**src/rtl/m_registers.sv**
```systemverilog
// m_registers -- datapath registers for an iterative restoring divider.
//
// Holds the remainder (R), the left-aligned divisor (D) and the quotient (Z).
// Each register is updated on the rising edge of clk according to its own
// select; all three selects act independently in the same cycle.
//
// Ports:
//   clk        in   rising-edge clock
//   resetn     in   asynchronous active-low reset, clears R, D and Z
//   mux_R      in   remainder select: KEEP, A, A_NEG, SUB_KEEP
//   mux_D      in   divisor select:   KEEP, B, B_NEG, SHR
//   mux_Z      in   quotient select:  KEEP, ZERO, SHL_ADD (code 3 = KEEP)
//   rs1        in   dividend operand
//   rs2        in   divisor operand
//   sub_result in   external subtractor result, bit 31 is the sign
//   R          out  remainder register
//   D          out  divisor register, operand aligned to D[62:31]
//   Z          out  quotient register
//
// Configuration macro:
//   M_REGISTERS_NEG_EN  when defined, A_NEG / B_NEG load the two's-complement
//                       negation of rs1 / rs2. When undefined, those codes
//                       hold the register and no negation logic is built.
//
// Select encodings come from the shared m_definitions macros; defaults are
// provided here so the file also stands alone.

`ifndef MUX_R_LENGTH
`define MUX_R_LENGTH   2
`endif
`ifndef MUX_R_KEEP
`define MUX_R_KEEP     2'd0
`endif
`ifndef MUX_R_A
`define MUX_R_A        2'd1
`endif
`ifndef MUX_R_A_NEG
`define MUX_R_A_NEG    2'd2
`endif
`ifndef MUX_R_SUB_KEEP
`define MUX_R_SUB_KEEP 2'd3
`endif

`ifndef MUX_D_LENGTH
`define MUX_D_LENGTH   2
`endif
`ifndef MUX_D_KEEP
`define MUX_D_KEEP     2'd0
`endif
`ifndef MUX_D_B
`define MUX_D_B        2'd1
`endif
`ifndef MUX_D_B_NEG
`define MUX_D_B_NEG    2'd2
`endif
`ifndef MUX_D_SHR
`define MUX_D_SHR      2'd3
`endif

`ifndef MUX_Z_LENGTH
`define MUX_Z_LENGTH   2
`endif
`ifndef MUX_Z_KEEP
`define MUX_Z_KEEP     2'd0
`endif
`ifndef MUX_Z_ZERO
`define MUX_Z_ZERO     2'd1
`endif
`ifndef MUX_Z_SHL_ADD
`define MUX_Z_SHL_ADD  2'd2
`endif

module m_registers (
  input  logic                     clk,
  input  logic                     resetn,
  input  logic [`MUX_R_LENGTH-1:0] mux_R,
  input  logic [`MUX_D_LENGTH-1:0] mux_D,
  input  logic [`MUX_Z_LENGTH-1:0] mux_Z,
  input  logic [31:0]              rs1,
  input  logic [31:0]              rs2,
  input  logic [31:0]              sub_result,
  output logic [31:0]              R,
  output logic [62:0]              D,
  output logic [31:0]              Z
);

  logic [31:0] r_next;
  logic [62:0] d_next;
  logic [31:0] z_next;

  // A non-negative subtraction result means the divisor "fit": the remainder
  // takes the difference and the quotient shifts in a 1.
  logic sub_fits;
  assign sub_fits = ~sub_result[31];

`ifdef M_REGISTERS_NEG_EN
  logic [31:0] rs1_neg;
  logic [31:0] rs2_neg;
  // Modulo-2^32 negation: 0x80000000 maps to itself.
  assign rs1_neg = ~rs1 + 32'd1;
  assign rs2_neg = ~rs2 + 32'd1;
`endif

  always_comb begin
    r_next = R;
    case (mux_R)
      `MUX_R_A:        r_next = rs1;
      `MUX_R_A_NEG: begin
`ifdef M_REGISTERS_NEG_EN
        r_next = rs1_neg;
`endif
      end
      `MUX_R_SUB_KEEP: if (sub_fits) r_next = sub_result;
      default:         r_next = R;
    endcase
  end

  always_comb begin
    d_next = D;
    case (mux_D)
      `MUX_D_B:      d_next = {rs2, 31'b0};
      `MUX_D_B_NEG: begin
`ifdef M_REGISTERS_NEG_EN
        d_next = {rs2_neg, 31'b0};
`endif
      end
      `MUX_D_SHR:    d_next = {1'b0, D[62:1]};
      default:       d_next = D;
    endcase
  end

  always_comb begin
    z_next = Z;
    case (mux_Z)
      `MUX_Z_ZERO:    z_next = 32'd0;
      `MUX_Z_SHL_ADD: z_next = {Z[30:0], sub_fits};
      default:        z_next = Z;
    endcase
  end

  always_ff @(posedge clk or negedge resetn) begin
    if (!resetn) begin
      R <= 32'd0;
      D <= 63'd0;
      Z <= 32'd0;
    end else begin
      R <= r_next;
      D <= d_next;
      Z <= z_next;
    end
  end

endmodule

```
**config.mk**
```make
export PLATFORM = asap7
export DESIGN_NAME = m_registers
export DESIGN_NICKNAME = d
export VERILOG_FILES = /design/src/rtl/m_registers.sv
export SDC_FILE = /design/constraint.sdc
export NUM_CORES = 1
export LEC_CHECK = 0
export CORE_UTILIZATION = 44
export CORNER = WC
export DETAILED_ROUTE_END_ITERATION = 6
export DONT_BUFFER_PORTS = 1
export SLEW_MARGIN = 5
export SYNTH_ARGS = -nofsm -noshare
export SYNTH_HDL_FRONTEND = slang
export SYNTH_SLANG_ARGS = --single-unit
export TNS_END_PERCENT = 5
```
**constraint.sdc**
```tcl
# times in ps, capacitances in fF
create_clock -name clk -period 360 [get_ports clk]
set_clock_uncertainty 20 [all_clocks]
set_input_delay 54 -clock clk [delete_from_list [all_inputs] [get_ports clk]]
set_output_delay 54 -clock clk [all_outputs]
set_load 3 [all_outputs]
```
-- Word-level counts from Yosys, hierarchy flattened
Index checks and enable logic that the tools add are counted.
- eq/ne operators: 7
- mux-type cells: 4
- bitwise logic cells: 1
- reduce and logical (&&, ||, !) cells: 4
- operators with widths (kind ; number):
    $pmux 32 s2 ; 2
    $pmux 63 s2 ; 1
    $mux 32 ; 1
    $eq 2x1->1 const B ; 3
    $eq 2x2->1 const B ; 3
    $reduce_bool 2->1 ; 3
    $ne 2x2->1 const B ; 1
    $reduce_and 2->1 ; 1
    $not 1->1 ; 1
- register bits: 127
- bits of input ports: 104
- output and inout port bits: 127
- word-level logic and storage cells: 19

-- Depth between registers and ports, before layout
Gate-level depths: netlist of run 1.
- word-level depth: 3
- gate-level depth with buffers: 5
- gate-level depth less buffers: 3

-- Worst setup path before layout of run 1
Ideal clock, no wire load.
- path type: in2reg
- from: in mux_D[0]
- to: reg D[54]
- library setup time: 34.3 ps
- data arrival time: 232.9 ps
- data required time: 305.7 ps
- slack: 72.8 ps
- stages on the path: 5
- path buffers: 2
- cells stage by stage: BUFx2 -> INVx2 -> BUFx2 -> AO21x1 -> OA21x2
- word-level cells in the longest chain between the ends: 2
- elaborated cells between the ends (all ways): 4
- those cells by class: eq/ne: 2; mux: 1; reduce/logical: 1
- ends and longest elaborated chain (item ; RTL line ; text):
    start, declared ; 77 ; input logic [`MUX_D_LENGTH-1:0] mux_D,
    $eq 2x2->1 or $eq 2x1->1 (tied branches) ; 120 ; case (mux_D)
    $pmux 63 s2 or $reduce_bool 2->1 (tied branches) ; -- ;
    end signal, assigned ; 148 ; D <= d_next;
    end, declared ; 83 ; output logic [62:0] D,
Parallel ways exist; a longest one is shown, timed or not.
A chain may end at the register's enable or synchronous reset.

-- Worst setup path after layout of run 1
- from: reg Z[29]
- to: out Z[29]
- RTL lines (item ; RTL line ; text):
    start, declared ; 84 ; output logic [31:0] Z
    start signal, assigned ; 149 ; Z <= z_next;
No word-level cell between the ends.

==> results of run 1 <==
placed cells by master (no fill, tap or decap), types with 5 or more instances in the layout:
cell and count:
BUFx8 5, OR4x1 31, OAI22x1 32, NAND2x1 34, DFFASRHQNx1 127, BUFx2 245, INVx1 98, AO21x1 63
BUFx10 20, AND3x1 32, OA21x2 31, OR3x1 31, OR2x2 31, INVx2 32, OA211x2 31, TIEHIx1 127
per-layer routing:
metal  GRT usage (%)  share of wire (%)  up-vias
M7                 0                  0        -
M6                 0                  0        0
M5              3.55                5.9        2
M4              4.91                 13      143
M3              16.7                 47      613
M2              19.1                 34     3836
M1                 -                  -     2629
sequential cells by signal, indices dropped and copies added (netlist names):
name and flops:
Z 32, R 32, D 63
worst max-delay path by stage:
| stage | startpoint | to | cells past startpoint |
|---|---|---|---|
| 6_report | Z[29] | Z[29] | 1 |
| 5_1_grt | Z[0] | Z[0] | 1 |
| 4_1_cts | Z[28] | Z[28] | 1 |
| 3_5_place_dp | sub_result[31] | R[20] | 3 |
| 3_3_place_gp | sub_result[31] | R[19] | 3 |
| 2_1_floorplan | mux_D[0] | D[54] | 5 |
final cells by class:
cell class	count	area share [%]
tap	106	2.59
clock buffer	23	3.80
sequential	127	40.4
inverter	132	5.28
clock inverter	8	0.856
timing repair buffer	252	15.9
tie	127	4.66
multi-input combinational	319	26.6
per-stage QoR:
step | utilization, % | setup TNS (ps) | instances
2_1_floorplan | - | 0 | 784
3_3_place_gp | 45.5 | 0 | 817
3_5_place_dp | 45.5 | 0 | 817
4_1_cts | 54.3 | 0 | 1019
5_1_grt | 57.2 | -22.1 | 1094
6_report | 57.2 | 0 | 1094
power by group through the flow:
stage	clock, mW	sequential, mW	combinational (mW)
global route	0.372	0.276	0.182
detailed placement	0	0.279	0.111
global placement	0	0.279	0.110
floorplan	0	0.277	0.140
CTS	0.361	0.274	0.160
finish	0.357	0.274	0.174
timing repair:
action                                  CTS  global route
endpoints found under the setup margin    2            32
setup buffers                             0             2
hold buffers                            171            73
endpoints found under the hold margin   254            70
kinds of logic (layout without fill, tap and decap cells):
kind of cell    count (synthesis)  in the layout
compound gates                158            158
xor+xnor                        1              1
flops                         127            127
simple gates                  160            160
other cells                     1            127
buf+inv                       211            415
==> results.md, run 1 <==
* Post-route design area at 119 um2
* Yosys warning count at 1
* CP required at roughly 290 ps
* Post-layout min period at 353 ps
* DRT Wirelength at about 2100 um
* Dpl hpwl at 1310 um
* Site Rows at 53
* Sw power at 0.251 mW
* Hold wc startpoint: mux_D[0]
* Most frequent cell after synthesis: INVx1
* Area occupied by multi-input gates at 31.7 um2
* Worst hold endpoint: D[0]
* Mapped Cells at ~660
* Startpoint class of the critical path: flop
* Post-synthesis compound-gate area fraction at 18.2%
* CTS Buffer Depth at 2
* Syn_area_per_cell at ~0.14 um2
* Sw frac at 31.2%
* Post-synth top area share at between 50% and 60%
* Die Y at around 17 um
* Register area share after synthesis at a little over 50%
* Crit Path Category: flop to output port
* Crit-path max FO at 3
* Chip width at around 17 um
* RSZ-0062 raised after global routing: yes
* Post-synth top area cell: DFFASRHQNx1
* Clock latency on the worst-skew pair at 127 ps
* # Max-Cap Violations at 0
* Synthesized area at 94.0 um2
* Worst-margin pin slew at roughly 270 ps
* Largest family of logic cells by synthesized area: compound AO/OA/AOI/OAI gates
* Final period util at a little over nine tenths
* Final Net Count at 1,080
* CTS tree: built
* PwrDens at roughly 6800 nW/um2
* CTS clk-pin slew, worst paths at roughly 23 ps
* Largest net degree at the start of global routing at 128
* Flop pwr share at between 30% and 40%
* Flip-flop and latch area at just under 50 um2
* Total CTS buffers at 17
* Placed Area at roughly 95 um2
* Outcome: finished, final reports clean
* Simple-Gate Fraction of Synth Area at roughly 15%
* Int Power at roughly 0.55 mW
* Reg-to-Reg Start: R[31]
* Core area at around 210 um2
* Clock power share at 44.3%
* CP Capture Type: output port
* Hold slack at 8.27 ps
* Crit-path cells: INVx2
* Grt total ovfl at 0
* CP Buf/Inv Count at 1
* # clock sinks at between 100 and 150
* Filler cell count at between 1k and 1.5k
* DRC at 0
* Global-route wire length before repair at 3230 um
* Root buffer cell: BUFx4
* Largest cells by area after synthesis: DFFASRHQNx1 (51%), INVx1 (6.0%), AO21x1 (5.9%)
* Async SR Flop Fraction at 100%
* H-tree depth at 4
* Final WS setup at between 7 and 8 ps
* XOR/XNOR Fraction of Synth Area at less than 1%
* Antenna-violating nets left at 0
* Max stage delay cell, worst path: DFFASRHQNx1
* Static leakage at around 1200 nW
* Starting Density at between 40 and 50%
* Largest stage delay on the critical path at 118 ps
* Total Power at ~0.81 mW
* I/O pin count at ~230
* Count of final setup violators at 0
* Pre-CTS WS at approximately 59 ps
* M3 routed WL at 1000 um
* Worst R2R End: R[31]
* Arr. time, crit path at 279 ps
* Routed via count at 7,223
* FF-to-FF setup slack at 67 ps
* First-pass detailed-route iteration total at 6
* GRT Total Usage at just under 9%
* Slew HR at ~16%
* DR WL M4 at approximately 280 um
* Placer congestion estimate at approximately 0.57
* Routed wire per std cell at about 2 um
* Share of cells above drive strength 1 at between 40% and 50%
* Worst r2r path cells at 5
* Post-synth top cells: INVx1 (129), DFFASRHQNx1 (127), AO21x1 (63)
* DRT M2 WL at 731 um
* Yosys cell types at 20
* Hold crit path type: input port to flop
* DRT iter0 DRCs at about 150
* Diodes inserted at 0
* Synthesis-to-layout area growth at 26.9%
* Buffers added on ports at 0
* Flops & latches, synth at about 130
* Top FF cell, synth: DFFASRHQNx1
* Pins Over Slew Limit at 0
* Hold Crit Depth at 3
* CP top delay family: flip-flops
* Fmax at between 2000 and 3000 MHz
* VDD IR max at 2.88 mV
* Via density per instance at roughly 6.6
* Adder-Cell Fraction of Synth Area at 0%
* Die footprint at around 280 um2
* Combinational Power Share at between 20% and 30%
* Vias in the first global route at 6,516
* Hold Vio Cnt, Final at 0
Power figures use the tool's default switching activity.
==> inputs of run 2 (changes only) <==
--- a/config.mk
+++ b/config.mk
@@ -5,6 +5,7 @@
 export SDC_FILE = /design/constraint.sdc
 export NUM_CORES = 1
 export LEC_CHECK = 0
+export ABC_AREA = 1
 export CORE_UTILIZATION = 44
 export CORNER = WC
 export DETAILED_ROUTE_END_ITERATION = 6
==> constraint.sdc (replaced) <==
# times in ps, capacitances in fF
create_clock -name clk -period 310 [get_ports clk]
set_clock_uncertainty 20 [all_clocks]
set_input_delay 46.5 -clock clk [delete_from_list [all_inputs] [get_ports clk]]
set_output_delay 46.5 -clock clk [all_outputs]
set_load 3 [all_outputs]
==> results.md, run 2 <==
* Outcome: finished, violations left
* Failing checks: negative setup slack
* First-pass detailed-route iteration total at 3
* Int Power at between 0.6 and 0.7 mW
* Routed wire per std cell at 1.77 um
* Simple-Gate Fraction of Synth Area at roughly 8.8%
* Placer congestion estimate at about 0.53
* Count of final setup violators at between 100 and 150
* Vias in the first global route at between 7k and 8k
* Root buffer cell: BUFx4
* H-tree depth at 4
* Async SR Flop Fraction at between 90% and 100%
* Top FF cell, synth: DFFASRHQNx1
* Sw frac at a little over a third
* CP Capture Type: output port
* # clock sinks at approximately 130
* Static leakage at roughly 1400 nW
* Largest register FFs at 63
* Routed via count at ~8k
* I/O pin count at 231
* Area occupied by multi-input gates at 36.8 um2
* Core area at between 200 and 250 um2
* Crit-path max FO at 2
* Post-synth top area share at between 40% and 50%
* Yosys cell types at 17
* Largest family of logic cells by synthesized area: compound AO/OA/AOI/OAI gates
* Die footprint at between 200 and 300 um2
* Worst-margin pin slew at roughly 170 ps
* RSZ-0062 raised after global routing: yes
* Largest cells by area after synthesis: DFFASRHQNx1 (49%), OAI21x1 (11%), OAI22x1 (9.6%)
* Combinational Power Share at about 28%
* Mapped Cells at between 600 and 700
* Starting Density at a little under half
* Synthesis-to-layout area growth at 43.2%
* GRT Total Usage at about a tenth
* DRT iter0 DRCs at 178
* Final Net Count at about 1.3k
* Top reg by flops: D
* Buffers added on ports at 0
* Clock power share at 39.1%
* Most frequent cells in the layout: BUFx2 (376), DFFASRHQNx1 (127), TIEHIx1 (127), INVx2 (127), OAI21x1 (93)
* CP required at approximately 240 ps
* PwrDens at slightly below 7000 nW/um2
* Die Y at 16.9 um
* Hold crit path type: input port to flop
* Site Rows at 54
* CTS Buffer Depth at 2
* Post-synthesis compound-gate area fraction at 28.8%
* Largest registers: D (63), R (32), Z (32)
* CTS tree: built
* Hold slack at roughly 4.8 ps
* Slew HR at 47.3%
* Total Power at around 0.96 mW
* CTS clk-pin slew, worst paths at approximately 24 ps
* VDD IR max at roughly 3.9 mV
* Final period util at 108%
* Hold Vio Cnt, Final at 0
* Pre-CTS WS at roughly 34 ps
* Total CTS buffers at 17
* Adder-Cell Fraction of Synth Area at 0%
* Grt total ovfl at 0
* Sw power at 0.351 mW
* Flops & latches, synth at between 100 and 150
* Largest net degree at the start of global routing at about 130
* Largest stage delay on the critical path at 94 ps
* Register area share after synthesis at approximately half
* Most frequent cell after synthesis: INVx1
* Share of cells above drive strength 1 at a little under half
* Syn_area_per_cell at around 0.14 um2
* # Max-Cap Violations at 0
* Via density per instance at about 6.1
* Post-synth top area cell: DFFASRHQNx1
* Max stage delay cell, worst path: DFFASRHQNx1
* Diodes inserted at 0
* Clock latency on the worst-skew pair at ~120 ps
* Final WS setup at -24.8 ps
* Antenna-violating nets left at 0
* Global-route wire length before repair at 3520 um
* Post-layout min period at roughly 330 ps
* Fmax at 2990 MHz
* Final core occ at ~64%
* Filler cell count at 1,068
* Post-synth top cells: INVx1 (195), DFFASRHQNx1 (127), OAI21x1 (93)
* Commonest non-fill, non-tap cell in the layout: BUFx2
* Chip width at 16.9 um
* Synthesized area at around 97 um2
* Flip-flop and latch area at around 48 um2
* XOR/XNOR Fraction of Synth Area at less than 1%
* Flop pwr share at 32.5%
* Startpoint class of the critical path: flop
* Crit Path Category: flop to output port
* Pins Over Slew Limit at 0
* Arr. time, crit path at 268 ps
* Yosys warning count at 1
* DRC at 0
* Setup TNS at -910 ps
* Dpl hpwl at between 1000 and 1500 um
* DRT Wirelength at between 2000 and 2500 um
* Crit-path cells: INVx2 -> BUFx6f
-- run 2: cell count changes in the layout (fill, tap and decap cells not counted), moves of 32 or more --
cell / delta
OAI21x1: +93
AOI21x1: +32
INVx2: +95
BUFx2: +131
AO21x1: -63
OAI22x1: +32
AO22x1: +32
-- run 2: path summary, 6_finish.rpt --
check | slack (ps) | end | cells past startpoint | from
worst min-delay path | 5 | R[17] | 6 | rs1[17]
worst max-delay path | -25 | D[42] | 2 | D[42]
worst max register to register | -0.8 | D[41] | 7 | D[42]
worst min register to register | 89 | Z[22] | 2 | Z[21]
min in group asynchronous | 10 | Z[5] | 6 | resetn
max in group asynchronous | 80 | D[46] | 8 | resetn
-- run 2: logic make-up (layout without fill, tap and decap cells) --
group,Yosys count,count (layout)
flip-flops,127,127
other,1,127
AND/OR/NAND/NOR,98,98
AO/OA/AOI/OAI,221,221
buffers and inverters,244,623
XOR/XNOR,1,1
-- run 2: what timing repair did --
item,in CTS,in global routing
gates cloned,0,0
hold endpoints to repair,254,107
setup buffers,33,2
pin swaps,0,1
endpoints found under the setup margin,127,127
hold buffers,192,152
-- run 2: final cells by class --
cell class / count / share of cell area [%]
flip-flops and latches: 127 / 34.5
multi-input cells: 320 / 26.4
repair buffers: 395 / 21.9
inverters: 196 / 7.50
tie cells: 127 / 3.98
clock buffers: 18 / 2.47
well taps: 108 / 2.26
clock inverters: 14 / 0.972
-- run 2: metal layers --
layer  GRT usage, %  part of all wire [%]  vias up  wire [um]
M4             4.37                    12      139        268
M2             19.8                    32     4282        744
M5             3.63                   6.2        0        143
M1                -                     -     3047          -
M3             19.1                    50      531       1160
M7                0                     0        -          0
M6                0                     0        0          0
-- run 2: power groups by stage --
stage               combinational [mW]  sequential [mW]  clock [mW]
floorplan                        0.161            0.311           0
global placement                 0.162            0.312           0
detailed placement               0.164            0.312           0
CTS                              0.232            0.312       0.379
global route                     0.286            0.313       0.392
finish                           0.272            0.312       0.375
-- run 2: metrics by stage --
stage               instances  instance area, um2
global placement          892                 104
finish                   1305                 140
CTS                      1149                 127
floorplan                 818                 103
detailed placement        892                 104
global route             1305                 140
-- run 2: critical path, delay by kind of cell, from the launching register on --
kind                   cells  cell delay [ps]
buffers and inverters      2               52
DFF                        1               94
==> inputs of run 3 (changes only) <==
==> constraint.sdc (replaced) <==
# times in ps, capacitances in fF
create_clock -name clk -period 310 [get_ports clk]
set_clock_uncertainty 20 [all_clocks]
set_input_delay 31 -clock clk [delete_from_list [all_inputs] [get_ports clk]]
set_output_delay 31 -clock clk [all_outputs]
set_load 3 [all_outputs]
==> results.md, run 3 (synthesized netlist as in run 2, its figures left out) <==
* Outcome: finished, violations left
* Failing checks: negative setup slack
* GRT Total Usage at a little under a tenth
* Final period util at 103%
* # clock sinks at 127
* Max stage delay cell, worst path: DFFASRHQNx1
* Crit Path Category: flop to output port
* I/O pin count at about 230
* CP required at about 260 ps
* VDD IR max at about 2.9 mV
* Placed Area at roughly 100 um2
* Chip width at roughly 17 um
* Diodes inserted at 0
* Most frequent cells in the layout: BUFx2 (446), DFFASRHQNx1 (127), TIEHIx1 (127), INVx2 (127), OAI21x1 (93)
* H-tree depth at 4
* Clock latency on the worst-skew pair at 122 ps
* Post-route design area at around 140 um2
* Worst-margin pin slew at a little under 200 ps
* Final Net Count at 1,358
* Hold crit path type: input port to flop
* CP top delay family: flip-flops
* CP Capture Type: output port
* M3 routed WL at roughly 1300 um
* Grt total ovfl at 0
* CTS Buffer Depth at 2
* DRT M2 WL at a little under 800 um
* Post-layout min period at 319 ps
* Via density per instance at just over 6
* Count of final setup violators at 11
* Vias in the first global route at between 7k and 8k
* Buffers added on ports at 0
* Pins Over Slew Limit at 0
* Slew HR at between 30% and 40%
* Arr. time, crit path at between 200 and 300 ps
* CP Buf/Inv Count at 1
* PwrDens at 6800 nW/um2
* DRT Wirelength at 2510 um
* CTS clk-pin slew, worst paths at approximately 23 ps
* Site Rows at between 50 and 60
* Routed wire per std cell at around 1.8 um
* Placer congestion estimate at between 0.5 and 0.6
* Hold Vio Cnt, Final at 0
* Die Y at 16.9 um
* Largest register FFs at 63
* Fmax at approximately 3100 MHz
* Antenna-violating nets left at 0
* RSZ-0062 raised after global routing: yes
* Dpl hpwl at around 1400 um
* Starting Density at approximately 45%
* DRC at 0
* Largest net degree at the start of global routing at ~130
* Routed via count at approximately 8.5k
* Die footprint at ~290 um2
* Core area at around 220 um2
* Commonest non-fill, non-tap cell in the layout: BUFx2
* First-pass detailed-route iteration total at 4
* Startpoint class of the critical path: flop
* Hold slack at about 0.5 ps
* Root buffer cell: BUFx4
* Crit-path max FO at 3
* Share of cells above drive strength 1 at ~50%
* CTS tree: built
* Synthesis-to-layout area growth at 48.8%
* Crit-path cells: INVx2
* DRT iter0 DRCs at about 150
* DR WL M4 at approximately 280 um
* Largest stage delay on the critical path at between 100 and 150 ps
* Final WS setup at -8.69 ps
* # Max-Cap Violations at 0
* Largest registers: D (63), R (32), Z (32)
* Global-route wire length before repair at roughly 3500 um
* Total CTS buffers at 17
* Top reg by flops: D
* Static leakage at ~1500 nW
## run 3: final timing paths
check | start | slack (ps) | to | depth (start not counted)
worst max-delay path | Z[6] | -9 | Z[6] | 1
worst min-delay path | mux_R[0] | 0.5 | R[11] | 5
worst max register to register | D[61] | 29 | D[61] | 5
worst min register to register | Z[31] | 69 | Z[31] | 1
max in group asynchronous | resetn | 69 | D[31] | 9
min in group asynchronous | resetn | 23 | Z[4] | 7
## run 3: repair_timing
action | in CTS | in global routing
hold buffers | 188 | 226
endpoints found under the hold margin | 254 | 128
endpoints found under the setup margin | 84 | 120
setup buffers | 7 | 29
## run 3: power breakdown
part | leakage (nW) | switching (mW) | internal [mW] | total (mW)
Clock | 98.4 | 0.174 | 0.216 | 0.390
Sequential | 272 | 0.0143 | 0.297 | 0.312
Combinational | 1120 | 0.167 | 0.115 | 0.284
Total | 1490 | 0.356 | 0.628 | 0.986
## run 3: worst register-to-register path, stage by stage (launching register included)
cell	delay, ps
DFFASRHQNx1	93
INVx2	36
OAI22x1	25
BUFx2	37
NOR2x1	16
BUFx2	28
## run 3: area by class of cell
cell class	instances	area, um2
Sequential cell	127	48.1
Tap cell	108	3.15
Tie cell	127	5.55
Multi-Input combinational cell	320	36.8
Inverter	196	10.5
Clock buffer	19	3.75
Clock inverter	13	1.47
Fill cell	1019	71.5
Timing Repair Buffer	465	35.6
## run 3: metal layers
| layer | GRT usage [%] | share of wire [%] |
|---|---|---|
| M4 | 3.97 | 11 |
| M6 | 0 | 0 |
| M3 | 18.6 | 51 |
| M5 | 4.10 | 6.2 |
| M7 | 0 | 0 |
| M2 | 19.5 | 31 |
## run 3: metrics by stage
stage / std cells / utilization [%] / setup WS, ps / power (mW) / setup TNS (ps)
4_1_cts: 1118 / 57.6 / -19.9 / 0.933 / -408
2_1_floorplan: 818 / - / 43.4 / 0.472 / 0
3_3_place_gp: 891 / 47.9 / 46.5 / 0.473 / 0
5_1_grt: 1375 / 67.0 / -20.1 / 1.02 / -475
6_report: 1375 / 67.0 / -8.69 / 0.986 / -35.4
3_5_place_dp: 891 / 47.9 / 49.9 / 0.475 / 0
